File: src/rtl/chirp_gen_core.sv
// chirp_gen_core: parametrised LoRa-style chirp generator.
// Accepts a chirp configuration over a valid/ready handshake, then emits a
// phase-continuous up- or down-chirp as phase MSB samples, one per divider
// period, and finishes with an active-low one-cycle done pulse.
module chirp_gen_core #(
   parameter int unsigned PHASE_WIDTH = 32,
   parameter int unsigned SF_MIN      = 6,
   parameter int unsigned SF_MAX      = 12,
   parameter int unsigned DATA_WIDTH  = 8,
   parameter int unsigned DIV_WIDTH   = 7,
   parameter int unsigned NSYM_WIDTH  = 8
) (
   input  logic                  i_clk,
   input  logic                  i_rst_n,
   input  logic                  i_cfg_valid,
   output logic                  o_cfg_ready,
   input  logic [3:0]            i_cfg_sf,
   input  logic [SF_MAX-1:0]     i_cfg_sym,
   input  logic                  i_cfg_down,
   input  logic [NSYM_WIDTH-1:0] i_cfg_nsym,
   input  logic [DIV_WIDTH-1:0]  i_cfg_div,
   input  logic                  i_abort,
   output logic [DATA_WIDTH-1:0] o_data,
   output logic                  o_valid,
   output logic                  o_busy,
   output logic                  o_done_n
);

   localparam int unsigned SHW = $clog2(PHASE_WIDTH + 1);

   typedef enum logic [1:0] {
      IDLE = 2'd0,
      RUN  = 2'd1,
      DONE = 2'd2
   } state_t;

   state_t                  state;

   // Latched configuration
   logic [3:0]              sf_q;
   logic [SF_MAX-1:0]       sym_q;
   logic                    down_q;
   logic [NSYM_WIDTH-1:0]   nsym_q;
   logic [DIV_WIDTH-1:0]    div_q;

   // Running state
   logic [PHASE_WIDTH-1:0]  phase;
   logic [SF_MAX-1:0]       n;
   logic [NSYM_WIDTH-1:0]   sym_cnt;
   logic [DIV_WIDTH-1:0]    div_cnt;

   // Acceptance-side decode
   logic [3:0]              sf_clamped;
   logic [SF_MAX-1:0]       sym_masked;

   // Run-side decode
   logic [SF_MAX-1:0]       n_mask;
   logic [SF_MAX-1:0]       k;
   logic [PHASE_WIDTH-1:0]  half_n;
   logic [SHW-1:0]          shamt;
   logic [PHASE_WIDTH-1:0]  f_up;
   logic [PHASE_WIDTH-1:0]  f_step;
   logic                    tick;
   logic                    last_n;
   logic                    last_sym;

   assign o_cfg_ready = (state == IDLE);

   // Clamp the offered spreading factor and mask the symbol to SF bits
   always_comb begin
      sf_clamped = i_cfg_sf;
      if (i_cfg_sf < 4'(SF_MIN)) begin
         sf_clamped = 4'(SF_MIN);
      end else if (i_cfg_sf > 4'(SF_MAX)) begin
         sf_clamped = 4'(SF_MAX);
      end
      sym_masked = i_cfg_sym & ~({SF_MAX{1'b1}} << sf_clamped);
   end

   // Frequency step for the current sample: (k - N/2) scaled to the phase MSBs
   always_comb begin
      n_mask   = ~({SF_MAX{1'b1}} << sf_q);
      k        = (n + sym_q) & n_mask;
      half_n   = PHASE_WIDTH'(1) << (sf_q - 4'd1);
      shamt    = SHW'(PHASE_WIDTH) - SHW'(sf_q);
      f_up     = (PHASE_WIDTH'(k) - half_n) << shamt;
      f_step   = down_q ? ('0 - f_up) : f_up;
      tick     = (div_cnt == div_q);
      last_n   = (n == n_mask);
      last_sym = (sym_cnt == nsym_q);
   end

   // Control FSM, phase accumulator and registered outputs
   always_ff @(posedge i_clk or negedge i_rst_n) begin
      if (!i_rst_n) begin
         state    <= IDLE;
         sf_q     <= 4'(SF_MIN);
         sym_q    <= '0;
         down_q   <= 1'b0;
         nsym_q   <= '0;
         div_q    <= '0;
         phase    <= '0;
         n        <= '0;
         sym_cnt  <= '0;
         div_cnt  <= '0;
         o_data   <= '0;
         o_valid  <= 1'b0;
         o_busy   <= 1'b0;
         o_done_n <= 1'b1;
      end else begin
         o_valid  <= 1'b0;
         o_done_n <= 1'b1;
         case (state)
            IDLE: begin
               if (i_cfg_valid) begin
                  sf_q    <= sf_clamped;
                  sym_q   <= sym_masked;
                  down_q  <= i_cfg_down;
                  nsym_q  <= i_cfg_nsym;
                  div_q   <= i_cfg_div;
                  phase   <= '0;
                  n       <= '0;
                  sym_cnt <= '0;
                  div_cnt <= '0;
                  o_busy  <= 1'b1;
                  state   <= RUN;
               end
            end
            RUN: begin
               // Abort takes priority over a coinciding tick, including the final one
               if (i_abort) begin
                  o_busy <= 1'b0;
                  state  <= IDLE;
               end else if (tick) begin
                  div_cnt <= '0;
                  o_data  <= phase[PHASE_WIDTH-1 -: DATA_WIDTH];
                  phase   <= phase + f_step;
                  o_valid <= 1'b1;
                  if (last_n) begin
                     n       <= '0;
                     sym_cnt <= sym_cnt + NSYM_WIDTH'(1);
                     if (last_sym) begin
                        o_busy <= 1'b0;
                        state  <= DONE;
                     end
                  end else begin
                     n <= n + SF_MAX'(1);
                  end
               end else begin
                  div_cnt <= div_cnt + DIV_WIDTH'(1);
               end
            end
            DONE: begin
               // Registered, so the low pulse lands in the cycle after the last sample
               o_done_n <= 1'b0;
               state    <= IDLE;
            end
            default: begin
               state <= IDLE;
            end
         endcase
      end
   end

endmodule

File: config.mk
export PLATFORM = asap7
export DESIGN_NAME = chirp_gen_core
export DESIGN_NICKNAME = d
export VERILOG_FILES = /design/src/rtl/chirp_gen_core.sv
export SDC_FILE = /design/constraint.sdc
export NUM_CORES = 1
export LEC_CHECK = 0
export ABC_CLOCK_PERIOD_IN_PS = 933
export BUFFER_PORTS_ARGS = -buffer_cell BUFx2_ASAP7_75t_R
export CAP_MARGIN = 20
export CORE_MARGIN = 1
export CORE_UTILIZATION = 55
export CORNER = TC
export DETAILED_ROUTE_END_ITERATION = 8
export PLACE_DENSITY = 0.78
export SYNTH_ARGS = -nofsm -noshare
export SYNTH_HDL_FRONTEND = slang
export SYNTH_SLANG_ARGS = --single-unit
File: constraint.sdc
# times in ps, capacitances in fF
create_clock -name i_clk -period 933 [get_ports i_clk]
set_clock_uncertainty 10 [all_clocks]
set_input_delay 186.6 -clock i_clk [delete_from_list [all_inputs] [get_ports i_clk]]
set_output_delay 186.6 -clock i_clk [all_outputs]
set_load 1 [all_outputs]
# Word level (Yosys, flattened, before mapping)
# Cells that the tools add are included.
[totals]
regBits = 104
input_bits = 36
out_inout_bits = 12
elab_cells = 92
[op_classes]
n_addsub = 9
magnitude_cmp = 2
n_eq_ne = 12
shift = 4
muxes = 37
bitwise_logic = 5
reduce_logical = 9
[ops]
columns = ["cell", "count"]
rows = [
  ["$mux W32", 4],
  ["$pmux W32 S2", 1],
  ["$mux W12", 4],
  ["$add A32 B32 Y32", 1],
  ["$mux W8", 4],
  ["$shl A1 B4 Y32 const A", 1],
  ["$shl A32 B6 Y32", 1],
  ["$sub A1 B32 Y32 const A", 1],
  ["$sub A12 B32 Y32", 1],
  ["$and A12 B12 Y12", 2],
  ["$not A12 Y12", 2],
  ["$pmux W12 S2", 1],
  ["$shl A12 B4 Y12 const A", 2],
  ["$mux W7", 3],
  ["$pmux W8 S2", 1],
  ["$pmux W7 S2", 1],
  ["$add A12 B1 Y12 const B", 1],
  ["$add A12 B12 Y12", 1],
  ["$eq A12 B12 Y1", 1],
  ["$mux W2", 5],
  ["$reduce_and A5 Y1", 2],
  ["$mux W1", 9],
  ["$ne A3 B3 Y1 const B", 3],
  ["$add A8 B1 Y8 const B", 1],
  ["other kinds (19)", 25],
]

# Longest topological paths before layout
# Gate-level depths: netlist (run 1).
[logic_depth]
word_depth = 11
depth_mapped = 28
depth_no_buf = 27

# Worst setup path before layout (run 1)
# Ideal clock, no wire load.
[synth_path]
kind = "register -> register"
start = "reg n[0]"
end = "reg phase[30]"
arrival_time_ps = 876.2
path_slack_ps = 28.0
path_stages_with_launch = 27
path_cell_list = "DFFASRHQNx1 BUFx3 OR2x2 FAx1 OR3x1 OA222x2 OA21x2 AO21x1 AO222x2 AOI21x1 AOI21x1 NOR2x1 XNOR2x2 FAx1 FAx1 INVx1 AOI221x1 OR4x1 OA211x2 OR5x1 AO21x1 AO22x2 AND2x2 FAx1 XOR2x2 OAI21x1 OA21x2"
[synth_between]
elab_chain_cells = 10
[synth_rtl]
columns = ["item", "line", "text"]
rows = [
  ["start, declared", "48", "logic [SF_MAX-1:0] n;"],
  ["start signal, assigned", "147", "n <= n + SF_MAX'(1);"],
  ["$add A12 B12 Y12 (*)", "83", "k = (n + sym_q) & n_mask;"],
  ["$and A12 B12 Y12 (*)", "83", ""],
  ["$sub A12 B32 Y32 (*)", "86", "f_up = (PHASE_WIDTH'(k) - half_n) << shamt;"],
  ["$shl A32 B6 Y32 (*)", "86", ""],
  ["$sub A1 B32 Y32", "87", "f_step = down_q ? ('0 - f_up) : f_up;"],
  ["$mux W32 (*)", "87", ""],
  ["$add A32 B32 Y32 (*)", "137", "phase <= phase + f_step;"],
  ["$mux W32 (*)", "134", "end else if (tick) begin"],
  ["$mux W32 (*)", "131", "if (i_abort) begin"],
  ["$pmux W32 S2 (*)", "113", "case (state)"],
  ["end signal, assigned", "137", ""],
  ["end, declared", "47", "logic [PHASE_WIDTH-1:0] phase;"],
]
# Every way passes the cells marked *; elsewhere a longest branch is shown, timed or not. The select of a mux whose other input is x is not followed.
# A chain may end at the register's enable or synchronous reset.

# Worst setup path in the final report (run 1)
[layout_path]
start = "reg n[1]"
end = "reg phase[30]"
# Same word-level chain as after synthesis.

==> results_dict.tcl, run 1 <==
set metrics [dict create \
    slew-limit-headroom_pct 41.1 \
    nNetsFinal 1007 \
    fmax_mhz 1110 \
    cp_max_fo 6 \
    antenna_cells 0 \
    yosysTopAreaCell "DFFASRHQNx1" \
    syn_inst 850 \
    grt_pass1_vias 7283 \
    yosys.cell_types.count 43 \
    cts_setup_buffers 0 \
    clock_sinks 87 \
    r2r-start "n[1]" \
    final_core_utilization_pct 61.3 \
    worst_pin_slew_ps 189 \
    root_buffer "BUFx4" \
    dp_hpwl_um 1670 \
    hold_viol 0 \
    wl_per_cell_um 2.00 \
    yosysMostFrequentCell "DFFASRHQNx1" \
    cp.required_ps 978 \
    ctsHoldBuffers 0 \
    dieArea_um2 264 \
    rsz0062_at_grt "no" \
    port_buffers 47 \
    async_flop_share_pct 100 \
    m3_usage_pct 21.2 \
    drive_gt1_share_pct 36.0 \
    drtAntennaViolNets 0 \
    drt_iter0_markers 217 \
    ioPinCount 48 \
    setup-tns-final_ps 0 \
    initial_core_util_pct 56.1 \
    arrival_ps 944 \
    use_m4_pct 1.89 \
    ys_ff_latch 87 \
    finalCritPeriodShare_pct 96.4 \
    setup_viol_count_final 0 \
    synth_top_area_share_pct 29.5 \
    syn_area_per_cell_um2 0.131 \
    min_period_ps 899 \
    grt_max_degree 56 \
    chipWidth_um 16.3 \
    critPathLaunchType "flip-flop" \
    vias_per_cell 7.52 \
    hp-class "flip-flop to flip-flop" \
    p_leak_uw 0.0887 \
    ir_drop_v 0.00201 \
    synthTopCellsByCount "DFFASRHQNx1, AO21x1, INVx1, NAND2x1" \
    ys_warn_count 1 \
    startpoint "n[1]" \
    numCtsBuffers 9 \
    num_vias 8065 \
    num-fill-cells 1048 \
    cts_resized 0 \
    worstSetupPathType "flip-flop to flip-flop" \
    maxSlewViolCount 0 \
    grtUsagem2_pct 23.2 \
    grt_pass1_wl_um 3480 \
    core_area_um2 199 \
    drt-total-wl_um 2150 \
    die_y_um 16.3 \
    std_cell_rows 52 \
    yosys-top-cells-area "DFFASRHQNx1, AO21x1, XNOR2x2, NAND2x1, AND2x2" \
    min-delay-start "phase[22]" \
    area_growth_pct 9.41 \
    maxCapViolCount 0 \
    ys_seq_area_share_pct 29.5 \
    path_clk_slew_ps 31 \
    drc 0 \
    synth.cell_area_um2 112 \
    finalWeightedCongestion 0.590 \
    cts_max_level 3 \
    cts_buffer_depth 2 \
    cts_tree "built" \
    pwr_density_cell_mw_per_mm2 5180 \
    overflow 0 \
    synth_ff_type "DFFASRHQNx1" \
    status "completed" \
    end_kind "flip-flop" \
    top_usage_layer "M2" \
    clock_latency_ps 69 \
    grt_usage_pct 9.95 \
    first_pass_iters 4 \
]
[per-layer routing]
| metal | wire length, µm | up-vias |
|---|---|---|
| M1 | - | 3100 |
| M5 | 35 | 0 |
| M4 | 194 | 37 |
| M7 | 0 | - |
| M3 | 1140 | 449 |
| M2 | 782 | 4479 |
| M6 | 0 | 0 |
[final cells by class]
cell class              count  area, µm²  share of cell area, %
clock buffers               9      0.919                  0.751
tie cells                  87       3.81                   3.11
clock inverters             7       1.47                   1.20
repair buffers             65       5.02                   4.10
well taps                 104       3.03                   2.48
inverters                  58       2.54                   2.07
flip-flops and latches     87       33.0                   27.0
multi-input cells         655       72.5                   59.3
[cells in the final DEF, fill, tap and decap left out, drive strengths merged, types with 3 or more instances in the layout]
cell type | synthesis | final
DFFASRHQN | 87 | 87
OR4 | 10 | 10
MAJ | 12 | 12
OR2 | 29 | 29
OA222 | 3 | 3
NAND2 | 55 | 55
AO211 | 6 | 6
NOR3 | 3 | 3
NOR2 | 42 | 42
AOI21 | 19 | 19
AO31 | 7 | 7
AO22 | 6 | 6
AOI22 | 5 | 5
AND3 | 54 | 54
AND2 | 53 | 53
TIEHI | 1 | 87
CKINVDC | 0 | 3
INV | 58 | 62
AND4 | 12 | 12
OR5 | 5 | 5
OA22 | 5 | 5
OAI21 | 26 | 26
AO221 | 4 | 4
OA21 | 44 | 44
FA | 8 | 8
OA211 | 31 | 31
AO32 | 7 | 7
AO21 | 80 | 80
NAND3 | 9 | 9
XOR2 | 27 | 27
BUF | 49 | 74
XNOR2 | 44 | 44
OR3 | 41 | 41
[metrics by stage]
step                instances  worst slack, ps  instance area [µm²]  total power (µW)  hold slack [ps]
global placement         1054             42.7                  120               560             46.0
CTS                      1070             29.2                  122               633             45.3
floorplan                 936             28.0                  116               518             44.8
detailed placement       1054             35.0                  120               562             46.7
global route             1072            0.400                  122               657             46.1
finish                   1072             34.0                  122               633             45.5
[power breakdown]
group	internal, µW	switching [µW]	leakage (µW)	total (µW)
Clock	23.7	47.4	0.00224	71.0
Combinational	216	206	0.0728	421
Sequential	115	26.3	0.0137	141
[sequential cells by signal, indices dropped and copies added (netlist names), 4 cells and up]
signal   cells
div_cnt      7
n           12
nsym_q       8
phase       15
sym_q       12
sym_cnt      8
div_q        7
o_data       8
sf_q         4
[critical path: stages (launching register included)]
cell	delay, ps
DFFASRHQNx1	85
FAx1	51
XNOR2x2	38
XNOR2x2	39
OA222x2	39
OA21x2	25
AO21x1	23
AO222x2	45
AOI21x1	23
AOI21x1	17
NOR2x1	15
XNOR2x2	39
FAx1	34
FAx1	43
INVx1	19
AOI221x1	19
OR4x1	47
OA211x2	39
OR5x1	58
AO21x1	26
AO22x2	30
AND2x2	25
FAx1	21
XOR2x2	35
OAI21x1	12
OA21x2	24
[worst paths after layout]
| check | to | slack, ps | depth (start not counted) |
|---|---|---|---|
| max | phase[30] | 34 | 25 |
| min | phase[22] | 45 | 1 |
| max reg2reg | phase[30] | 34 | 25 |
| min reg2reg | phase[22] | 45 | 1 |
| max in group asynchronous | o_done_n | 629 | 2 |
| min in group asynchronous | sym_cnt[3] | 109 | 1 |
[kinds of logic (layout without fill, tap and decap cells)]
family | count (synthesis) | in the layout | synth area share, %
other | 1 | 87 | 0.0391
XOR/XNOR | 71 | 71 | 10.2
AO/OA/AOI/OAI | 251 | 251 | 26.1
flip-flops | 87 | 87 | 29.5
AND/OR/NAND/NOR | 313 | 313 | 25.7
adder cells (fa/ha/maj) | 20 | 20 | 2.87
buffers and inverters | 107 | 139 | 5.57
Note: power is estimated with default switching activity, not from simulation.
==> inputs of run 2 (changes only) <==
CORE_UTILIZATION = 56   (was 55)
PLACE_DENSITY = 0.83   (was 0.78)
==> results_dict.tcl, run 2 (same netlist as run 1, synthesis figures left out) <==
set metrics [dict create \
    finalCritPeriodShare_pct 97.2 \
    vias_per_cell 7.59 \
    grt_pass1_vias 7358 \
    min_period_ps 907 \
    grt_max_degree 57 \
    area_growth_pct 8.58 \
    hp-class "flip-flop to flip-flop" \
    ir_drop_v 0.00205 \
    critPathSlowestCell "DFFASRHQNx1" \
    worstSetupPathType "flip-flop to flip-flop" \
    hold_viol 0 \
    fmax_mhz 1100 \
    num_vias 8116 \
    maxCapViolCount 0 \
    core_area_um2 198 \
    cts_max_level 3 \
    cp_num_buf_inv 1 \
    cts_tree "built" \
    dp_hpwl_um 1690 \
    power_frac_clock_pct 10.7 \
    cts_setup_buffers 0 \
    slew-limit-headroom_pct 32.8 \
    switching_share_pct 43.8 \
    p_leak_uw 0.0880 \
    drive_gt1_share_pct 35.8 \
    end_kind "flip-flop" \
    wl_m2_um 738 \
    top_register "phase" \
    numCtsBuffers 9 \
    drc 0 \
    grt_pass1_wl_um 3480 \
    nNetsFinal 1004 \
    wl_m3_um 1180 \
    cp_max_fo 6 \
    critPathLaunchType "flip-flop" \
    cp.required_ps 977 \
    largest_reg_flops 15 \
    layout_common_cells "DFFASRHQNx1, TIEHIx1, AO21x1" \
    ctsHoldBuffers 0 \
    finalWeightedCongestion 0.594 \
    ioPinCount 48 \
    grt_usage_pct 10.0 \
    pwr_density_cell_mw_per_mm2 5210 \
    max_stage_delay_ps 87 \
    crit_family "compound AO/OA/AOI/OAI gates" \
    root_buffer "BUFx4" \
    final_core_utilization_pct 61.3 \
    setup_viol_count_final 0 \
    maxSlewViolCount 0 \
    cts_resized 0 \
    die_y_um 16.1 \
    overflow 0 \
    arrival_ps 951 \
    p_seq_share_pct 22.3 \
    first_pass_iters 4 \
    drtAntennaViolNets 0 \
    path_clk_slew_ps 29 \
    clock_latency_ps 70 \
    cts_buffer_depth 2 \
    status "completed" \
    worst_pin_slew_ps 215 \
    combPwrFrac_pct 67.0 \
    port_buffers 47 \
    path_common_cell "FAx1" \
    drt_iter0_markers 200 \
    setup-tns-final_ps 0 \
    switchingPower_uw 276 \
    std_cell_rows 52 \
    rsz0062_at_grt "no" \
    dieArea_um2 260 \
    wl_m4_um 211 \
    chipWidth_um 16.1 \
    initial_core_util_pct 56.5 \
    drt-total-wl_um 2160 \
    clock_sinks 87 \
    antenna_cells 0 \
    p_int_uw 355 \
    reg.largest.list "phase: 15 flops, n: 12 flops, sym_q: 12 flops" \
    routed.top_layer "M5" \
    wl_per_cell_um 2.02 \
]
-- run 2: cell type report --
class	count	area, µm²
Tap cell	104	3.03
Sequential cell	87	33.0
Tie cell	87	3.81
Multi-Input combinational cell	655	72.5
Clock inverter	6	0.642
Clock buffer	10	1.09
Fill cell	999	76.5
Inverter	58	2.54
Timing Repair Buffer	62	4.75
-- run 2: power groups by stage --
| stage | logic [µW] | clock network (µW) | registers, µW |
|---|---|---|---|
| after floorplan | 382 | 0 | 137 |
| after global placement | 416 | 0 | 143 |
| after detailed placement | 419 | 0 | 144 |
| after CTS | 421 | 68.5 | 141 |
| after global routing | 439 | 71.7 | 143 |
| final | 423 | 67.4 | 141 |
-- run 2: final timing paths --
path	cells after the start	endpoint	slack (ps)	startpoint
setup / recovery	25	phase[30]	26	n[1]
hold reg to reg	1	phase[18]	45	phase[18]
max in group asynchronous	2	sf_q[2]	599	i_rst_n
hold / removal	1	phase[18]	45	phase[18]
setup reg to reg	25	phase[30]	26	n[1]
min in group asynchronous	1	o_valid	110	i_rst_n
-- run 2: worst reg2reg max path: stages (launching register included) --
cell         delay (ps)
DFFASRHQNx1          87
FAx1                 53
XNOR2x2              38
XNOR2x2              39
OA222x2              39
AND3x1               25
AO21x1               25
AO222x2              46
AOI21x1              24
AOI21x1              18
NOR2x1               15
XNOR2x2              40
FAx1                 30
FAx1                 45
INVx1                20
AOI221x1             20
OR4x1                48
OA211x2              40
OR5x1                58
AO21x1               27
AO22x2               30
AND2x2               25
FAx1                 22
XOR2x2               35
OAI21x1              12
OA21x2               24
-- run 2: per-stage QoR --
| step | cell area, µm² | instances | hold slack (ps) | power (µW) | setup slack (ps) |
|---|---|---|---|---|---|
| after floorplan | 116 | 936 | 44.8 | 518 | 28.0 |
| after global placement | 120 | 1053 | 46.2 | 559 | 42.7 |
| after detailed placement | 120 | 1053 | 46.7 | 563 | 32.2 |
| after CTS | 121 | 1069 | 45.5 | 630 | 26.9 |
| after global routing | 121 | 1069 | 47.0 | 654 | 2.74 |
| final | 121 | 1069 | 45.1 | 632 | 26.0 |
-- run 2: routing by layer --
| metal | GRT usage (%) | vias to the layer above |
|---|---|---|
| M4 | 2.16 | 37 |
| M5 | 1.40 | 0 |
| M7 | 0 | - |
| M6 | 0 | 0 |
| M1 | - | 3094 |
| M3 | 22.3 | 469 |
| M2 | 22.5 | 4516 |
==> inputs of run 3 (changes only) <==
==> constraint.sdc (replaced) <==
# times in ps, capacitances in fF
create_clock -name i_clk -period 933 [get_ports i_clk]
set_clock_uncertainty 10 [all_clocks]
set_input_delay 46.65 -clock i_clk [delete_from_list [all_inputs] [get_ports i_clk]]
set_output_delay 46.65 -clock i_clk [all_outputs]
set_load 1 [all_outputs]
==> results_dict.tcl, run 3 (same netlist as run 1, synthesis figures left out) <==
set metrics [dict create \
    r2r-end "phase[30]" \
    final_core_utilization_pct 62.7 \
    overflow 0 \
    startpoint "n[1]" \
    grt_pass1_vias 7512 \
    root_buffer "BUFx4" \
    cp_num_buf_inv 1 \
    endpoint "phase[30]" \
    first_pass_iters 4 \
    die_y_um 16.1 \
    design_area_um2 124 \
    rsz0062_at_grt "no" \
    cp.depth 25 \
    hp-class "primary input to flip-flop" \
    combPwrFrac_pct 67.1 \
    drt-total-wl_um 2230 \
    clock_latency_ps 68 \
    finalWeightedCongestion 0.594 \
    dieArea_um2 260 \
    status "completed" \
    top_register "phase" \
    setup_viol_count_final 0 \
    ir_drop_v 0.00206 \
    drt_iter0_markers 194 \
    cp.required_ps 977 \
    rr_worst_depth 25 \
    setup-tns-final_ps 0 \
    critPathSlowestCell "DFFASRHQNx1" \
    switching_share_pct 43.8 \
    area_growth_pct 11.0 \
    chipWidth_um 16.1 \
    p_leak_uw 0.0905 \
    worst_pin_slew_ps 190 \
    nNetsFinal 1041 \
    dp_hpwl_um 1690 \
    fmax_mhz 1100 \
    maxCapViolCount 0 \
    hold_path_depth 3 \
    drive_gt1_share_pct 38.1 \
    cts_setup_buffers 0 \
    clock_sinks 87 \
    antenna_cells 0 \
    port_buffers 47 \
    end_kind "flip-flop" \
    layout_common_cells "DFFASRHQNx1, TIEHIx1, BUFx2" \
    finalCritPeriodShare_pct 97.3 \
    power_frac_clock_pct 10.6 \
    min_period_ps 908 \
    ioPinCount 48 \
    worstSetupPathType "flip-flop to flip-flop" \
    cts_max_level 3 \
    path_clk_slew_ps 30 \
    hold_viol 0 \
    finalPower_uw 635 \
    vias_per_cell 7.47 \
    cts_tree "built" \
    ff2ff_setup_slack_ps 25 \
    slew-limit-headroom_pct 40.7 \
    crit_family "compound AO/OA/AOI/OAI gates" \
    largest_reg_flops 15 \
    drtAntennaViolNets 0 \
    wl_per_cell_um 2.01 \
    std_cell_rows 52 \
    critPathLaunchType "flip-flop" \
    core_area_um2 198 \
    p_int_uw 357 \
    holdWs_ps 2.63 \
    path_common_cell "FAx1" \
    max_stage_delay_ps 86 \
    p_seq_share_pct 22.2 \
    grt_pass1_wl_um 3540 \
    grt_usage_pct 10.2 \
    pwr_density_cell_mw_per_mm2 5120 \
    reg.largest.list "phase: 15 flops, n: 12 flops, sym_q: 12 flops" \
    place_area_um2 120 \
    cts_buffer_depth 2 \
    numCtsBuffers 9 \
    initial_core_util_pct 56.5 \
    cp_max_fo 6 \
    drc 0 \
    maxSlewViolCount 0 \
    grt_max_degree 57 \
    arrival_ps 952 \
    switchingPower_uw 278 \
    num_vias 8263 \
    r2r-start "n[1]" \
]
[run 3: changes by cell type in the layout (fill, tap and decap cells not counted), sizes merged]
cell,previous run,this run
BUF,72,109
[run 3: worst min path at each step]
stage               slack [ps]        end          from
floorplan                   10   o_done_n       i_rst_n
global placement            46  phase[18]     phase[18]
global route             -0.08   div_q[5]  i_cfg_div[5]
CTS                        0.7   sym_q[8]  i_cfg_sym[8]
finish                       3   div_q[5]  i_cfg_div[5]
detailed placement          47  phase[18]     phase[18]
[run 3: cell type report]
cell class                      instances  area (µm²)
Clock inverter                          6       0.642
Inverter                               58        2.54
Sequential cell                        87        33.0
Clock buffer                           10        1.09
Timing Repair Buffer                   99        7.45
Multi-Input combinational cell        655        72.5
Fill cell                             959        73.8
Tap cell                              104        3.03
Tie cell                               87        3.81
[run 3: power groups by stage]
stage               Clock [µW]  Combinational (µW)  Sequential, µW
floorplan                    0                 382             137
global placement             0                 416             143
detailed placement           0                 419             144
CTS                       68.5                 422             141
global route              71.7                 442             143
finish                    67.7                 426             141
[run 3: routing by layer]
layer / global-route usage [%] / routed length [µm] / vias to the layer above
M1: - / - / 3168
M2: 22.9 / 755 / 4587
M3: 22.7 / 1230 / 470
M4: 2.21 / 215 / 38
M5: 1.46 / 27 / 0
M6: 0 / 0 / 0
M7: 0 / 0 / -
[run 3: per-stage QoR]
stage                     cells  setup slack [ps]
after global placement     1053              42.7
after global routing       1106              2.74
final                      1106              25.1
after floorplan             936              28.0
after detailed placement   1053              32.2
after CTS                  1094              26.9
[run 3: timing repair]
item	4_1_cts	5_1_grt
hold buffers	25	12
setup endpoints to repair	0	0
hold endpoints to repair	54	12
resized for setup	0	0
[run 3: tightest hold or removal path, delay by kind of cell]
family          cells  cell delay (ps)
compound gates      1               20
buf+inv             2               32
